File: src/rtl/bkm_e_iter.sv
// BKM E-mode iteration engine: E converges to E0*exp(L0) while L is driven toward zero,
// using an external ln(1 + d*2^-n) table addressed by (n, dx, dy).
module bkm_e_iter #(
  parameter int W      = 32,
  parameter int N_ITER = 24,
  parameter int NB     = 5
) (
  input  logic          clk,
  input  logic          srst,
  input  logic          enable,
  input  logic          start,
  input  logic [W-1:0]  ex_i,
  input  logic [W-1:0]  ey_i,
  input  logic [W-1:0]  lx_i,
  input  logic [W-1:0]  ly_i,
  output logic [NB-1:0] tbl_n,
  output logic [1:0]    tbl_dx,
  output logic [1:0]    tbl_dy,
  input  logic [W-1:0]  tbl_re,
  input  logic [W-1:0]  tbl_im,
  output logic          busy,
  output logic          done,
  output logic [W-1:0]  ex_o,
  output logic [W-1:0]  ey_o,
  output logic [W-1:0]  lx_o,
  output logic [W-1:0]  ly_o
);

  // lambda is held in sixteenths; width covers L shifted left by up to 2^NB+3 without loss
  localparam int WL  = W + (1 << NB) + 4;
  localparam int WT  = W + 2;
  localparam int NBP = NB + 1;
  localparam logic [NB-1:0]        N_LAST   = NB'(N_ITER);
  localparam logic signed [WL-1:0] LAM_X_LO = WL'(-8);
  localparam logic signed [WL-1:0] LAM_X_HI = WL'(4);
  localparam logic signed [WL-1:0] LAM_Y_LO = WL'(-12);
  localparam logic signed [WL-1:0] LAM_Y_HI = WL'(12);

  typedef enum logic [1:0] {IDLE, RUN, DONE} state_t;

  state_t                 state, state_next;
  logic [NB-1:0]          n;
  logic signed [W-1:0]    ex, ey, lx, ly;
  logic [NBP-1:0]         lam_sh;
  logic signed [WL-1:0]   lx_wide, ly_wide, lam_x, lam_y;
  logic [1:0]             dx, dy;
  logic signed [WT-1:0]   ex_w, ey_w, term_x, term_y;
  logic [W-1:0]           ex_next, ey_next, lx_next, ly_next;

  function automatic logic signed [WT-1:0] scale_by_digit(input logic [1:0] d,
                                                          input logic signed [WT-1:0] v);
    case (d)
      2'b01:   return v;
      2'b11:   return -v;
      default: return '0;
    endcase
  endfunction

  always_ff @(posedge clk) begin
    if (srst)        state <= IDLE;
    else if (enable) state <= state_next;
  end

  always_comb begin
    state_next = state;
    unique case (state)
      IDLE:    if (start) state_next = RUN;
      RUN:     if (n == N_LAST) state_next = DONE;
      DONE:    state_next = IDLE;
      default: state_next = IDLE;
    endcase
  end

  always_comb begin
    busy   = 1'b0;
    done   = 1'b0;
    tbl_dx = 2'b00;
    tbl_dy = 2'b00;
    case (state)
      RUN: begin
        busy   = 1'b1;
        tbl_dx = dx;
        tbl_dy = dy;
      end
      DONE:    done = 1'b1;
      default: ;
    endcase
  end

  assign tbl_n = n;

  // floor(2^n * L * 16) via an exact left shift followed by an arithmetic right shift
  always_comb begin
    lam_sh  = {1'b0, n} + NBP'(4);
    lx_wide = {{(WL-W){lx[W-1]}}, lx};
    ly_wide = {{(WL-W){ly[W-1]}}, ly};
    lam_x   = (lx_wide <<< lam_sh) >>> (W - 2);
    lam_y   = (ly_wide <<< lam_sh) >>> (W - 2);

    if (lam_x < LAM_X_LO)      dx = 2'b11;
    else if (lam_x > LAM_X_HI) dx = 2'b01;
    else                       dx = 2'b00;

    if (lam_y < LAM_Y_LO)      dy = 2'b11;
    else if (lam_y > LAM_Y_HI) dy = 2'b01;
    else                       dy = 2'b00;

    ex_w    = {{2{ex[W-1]}}, ex};
    ey_w    = {{2{ey[W-1]}}, ey};
    term_x  = scale_by_digit(dx, ex_w) - scale_by_digit(dy, ey_w);
    term_y  = scale_by_digit(dx, ey_w) + scale_by_digit(dy, ex_w);
    ex_next = W'(ex_w + (term_x >>> n));
    ey_next = W'(ey_w + (term_y >>> n));
    lx_next = lx - tbl_re;
    ly_next = ly - tbl_im;
  end

  // The result registers only change on the last iteration, so they hold through IDLE
  always_ff @(posedge clk) begin
    if (srst) begin
      n    <= '0;
      ex   <= '0;
      ey   <= '0;
      lx   <= '0;
      ly   <= '0;
      ex_o <= '0;
      ey_o <= '0;
      lx_o <= '0;
      ly_o <= '0;
    end else if (enable) begin
      case (state)
        IDLE: begin
          if (start) begin
            ex <= ex_i;
            ey <= ey_i;
            lx <= lx_i;
            ly <= ly_i;
            n  <= NB'(1);
          end
        end
        RUN: begin
          ex <= ex_next;
          ey <= ey_next;
          lx <= lx_next;
          ly <= ly_next;
          n  <= n + NB'(1);
          if (n == N_LAST) begin
            ex_o <= ex_next;
            ey_o <= ey_next;
            lx_o <= lx_next;
            ly_o <= ly_next;
          end
        end
        default: ;
      endcase
    end
  end

endmodule
File: config.mk
export PLATFORM = ihp-sg13g2
export DESIGN_NAME = bkm_e_iter
export DESIGN_NICKNAME = d
export VERILOG_FILES = /design/src/rtl/bkm_e_iter.sv
export SDC_FILE = /design/constraint.sdc
export NUM_CORES = 2
export LEC_CHECK = 0
export BUFFER_PORTS_ARGS = -buffer_cell sg13g2_buf_4
export CORE_AREA = 20 20 460 463
export DETAILED_ROUTE_END_ITERATION = 10
export DIE_AREA = 0 0 480 483
export GPL_TIMING_DRIVEN = 1
export SLEW_MARGIN = 20
export SYNTH_ARGS = -nofsm -noshare
export SYNTH_HDL_FRONTEND = slang
export SYNTH_SLANG_ARGS = --single-unit
File: constraint.sdc
create_clock -name clk -period 12.3 [get_ports clk]
set_clock_uncertainty 0.1 [all_clocks]
set_input_delay 1.23 -clock clk [delete_from_list [all_inputs] [get_ports clk]]
set_output_delay 1.23 -clock clk [all_outputs]
set_load 0.005 [all_outputs]
==> results.toml <==
[setup_path]
critical_path.slowest_cell = "nand4_1"
critPathTopFamily = "compound AO/OA/AOI/OAI gates"
required_ns = 12.36
end_kind = "flop"
critical_path_class = "reg2reg"
critPathMostFrequentCell = "a221oi_1"
crit_path_max_fanout = 8
max_stage_delay_ns = 0.54
crit_buf_inv = 10
critPathLaunchType = "flop"
worstPathArrival_ns = 11.17

[drt]
drtAntennaViolNets = 0
firstDrtPassIters = 8
drt-total-wl_um = 253000
vias = 49200
vias_per_cell = 7.33
drtIter0Drc = 4863
drc = 0
avgRoutedWirePerCell_um = 37.8

[yosys]
synth_ff_type = "dfrbpq_1"
synth_area_um2 = 76800
synth.distinct_cells = 47
yosysSeqAreaShare_pct = 16.8
synth_warnings = 1
avgSynthCellArea_um2 = 12.0
ys_ff_latch = 263
synthCells = 6395

[cts]
path_clk_slew_ns = 0.03
clockBufferDepth = 3
cts-root-buf = "buf_16"
cts.sinks = 263
postCtsSetupBuffers = 0
clock_latency_ns = 0.30
cts_made_buffers = 43
htree_levels = 3
cts_resized = 0
cts-hold-fix-buffers = 0
cts_tree = "built"

[timing]
finalSetupViolCount = 0
max_freq_mhz = 90.0
drv_slew = 0
rsz0062_at_grt = "no"
hold_slack_ns = 0.198
drv_fanout = 0
post-route-period-util_pct = 90.4
post-route-min-period_ns = 11.12
worst_pin_slew_ns = 0.909
tns_ns = 0
hold_viol = 0
max_slew_margin_pct = 63.8

[layout]
antenna_cells = 0
layout-drive-gt1-share_pct = 6.50
layout.nets = 6895
fin_util_pct = 41.9
synthToLayoutAreaGrowth_pct = 5.18
final_area_um2 = 80800

[power]
peakVddDrop_mv = 1.96
p_leak_uw = 7.32
power_density_nw_per_um2 = 56.7
total_power_uw = 4580

[floorplanning]
tapCellCount = 0
die_x_um = 480
initial_core_util_pct = 39.8
core_area_um2 = 193000
die_area_um2 = 232000
core.rowCount = 116
die_h_um = 483
ios = 335

[global_routing]
grt_max_degree = 9
gr-total-overflow = 0
grt_pass1_vias = 46000
grt_pass1_wl_um = 362000
antenna_found_initial = 1
grt_util_all_layers_pct = 13.6

[placement]
place_congestion = 0.645
place_area_um2 = 78500
dp_hpwl_um = 215000
port_buffers = 334

[worst_hold_path]
holdCritPathClass = "reg2reg"

[run]
maxCapViolCount = 0

[status]
status = "complete, no violations"
[per-stage QoR]
stage	cells	worst slack, ns
floorplan	6657	5.25
global placement	6654	1.98
detailed placement	6654	1.59
CTS	6706	1.53
global route	6706	0.611
finish	6706	1.18
[state kept, by name, indices dropped and copies added, names as in the netlist]
register  flops
ey           32
tbl_n         5
lx_o         32
ly_o         32
lx           32
ey_o         32
state         2
ly           32
ex           32
ex_o         32
[cells in the mapped netlist (all sizes together), types with 100 or more instances]
cell type	number	share of area (%)
mux4	126	6.3
inv	175	1.3
o21ai	439	5.2
nor4	100	1.5
nand2	617	5.8
nor3	273	3.3
a21oi	649	7.7
nand3	240	2.8
a22oi	124	1.8
dfrbpq	263	17
xnor2	268	5.1
nor2	791	7.5
and2	160	1.9
nand2b	129	1.5
a221oi	176	3.3
a21o	161	2.7
mux2	180	4.3
buf	928	12
[tightest hold or removal path, cell delays in order, from the launching register on]
cell      delay (ns)
dfrbpq_1        0.17
nand2_1         0.03
a21oi_1         0.05
[area by class of cell]
class	instances	area [um2]
Clock buffer	50	2270
Tie cell	263	1910
Sequential cell	263	12900
Clock inverter	2	12.7
Fill cell	12400	112000
Multi-Input combinational cell	5026	53600
Inverter	175	965
Timing Repair Buffer	927	9150
[path summary, 6_finish.rpt]
check             startpoint  endpoint  slack (ns)  cells after the start
setup / recovery    tbl_n[1]  ex_o[29]        1.18                     49
hold / removal      ey_o[26]  ey_o[26]        0.20                      2
setup reg to reg    tbl_n[1]  ex_o[29]        1.18                     49
hold reg to reg     ey_o[26]  ey_o[26]        0.20                      2
[power breakdown]
group	switching, uW	internal [uW]
clock	301	591
combinational	1570	865
sequential	46.7	1200
total	1920	2650
[layout by cell type (no fill, tap or decap), types with 240 or more instances in the layout]
| cell | n |
|---|---|
| nor2_1 | 787 |
| a21oi_1 | 644 |
| nand2_1 | 615 |
| buf_1 | 593 |
| o21ai_1 | 439 |
| buf_4 | 334 |
| xnor2_1 | 268 |
| dfrbpq_1 | 263 |
| tiehi | 263 |
| nor3_1 | 260 |
| nand3_1 | 240 |
[logic make-up after synthesis]
| family | after synthesis | synth area share [%] |
|---|---|---|
| and+or+nand+nor | 2822 | 32.0 |
| AOI/OAI and AO/OA | 1549 | 20.6 |
| buffers and inverters | 1105 | 13.4 |
| xor gates and xnor gates | 349 | 6.60 |
| muxes | 306 | 10.5 |
| DFF | 263 | 16.8 |
| other | 1 | 0.00945 |
[layer usage]
layer   vias to the layer above  global-route usage [%]  routed length [um]
Metal1                    22700                       -                   -
Metal2                    23000                    30.5              107000
Metal3                     3264                    22.4              114000
Metal4                      189                    2.10               30100
Metal5                        -                   0.174                2050
Power figures use the tool's default switching activity.
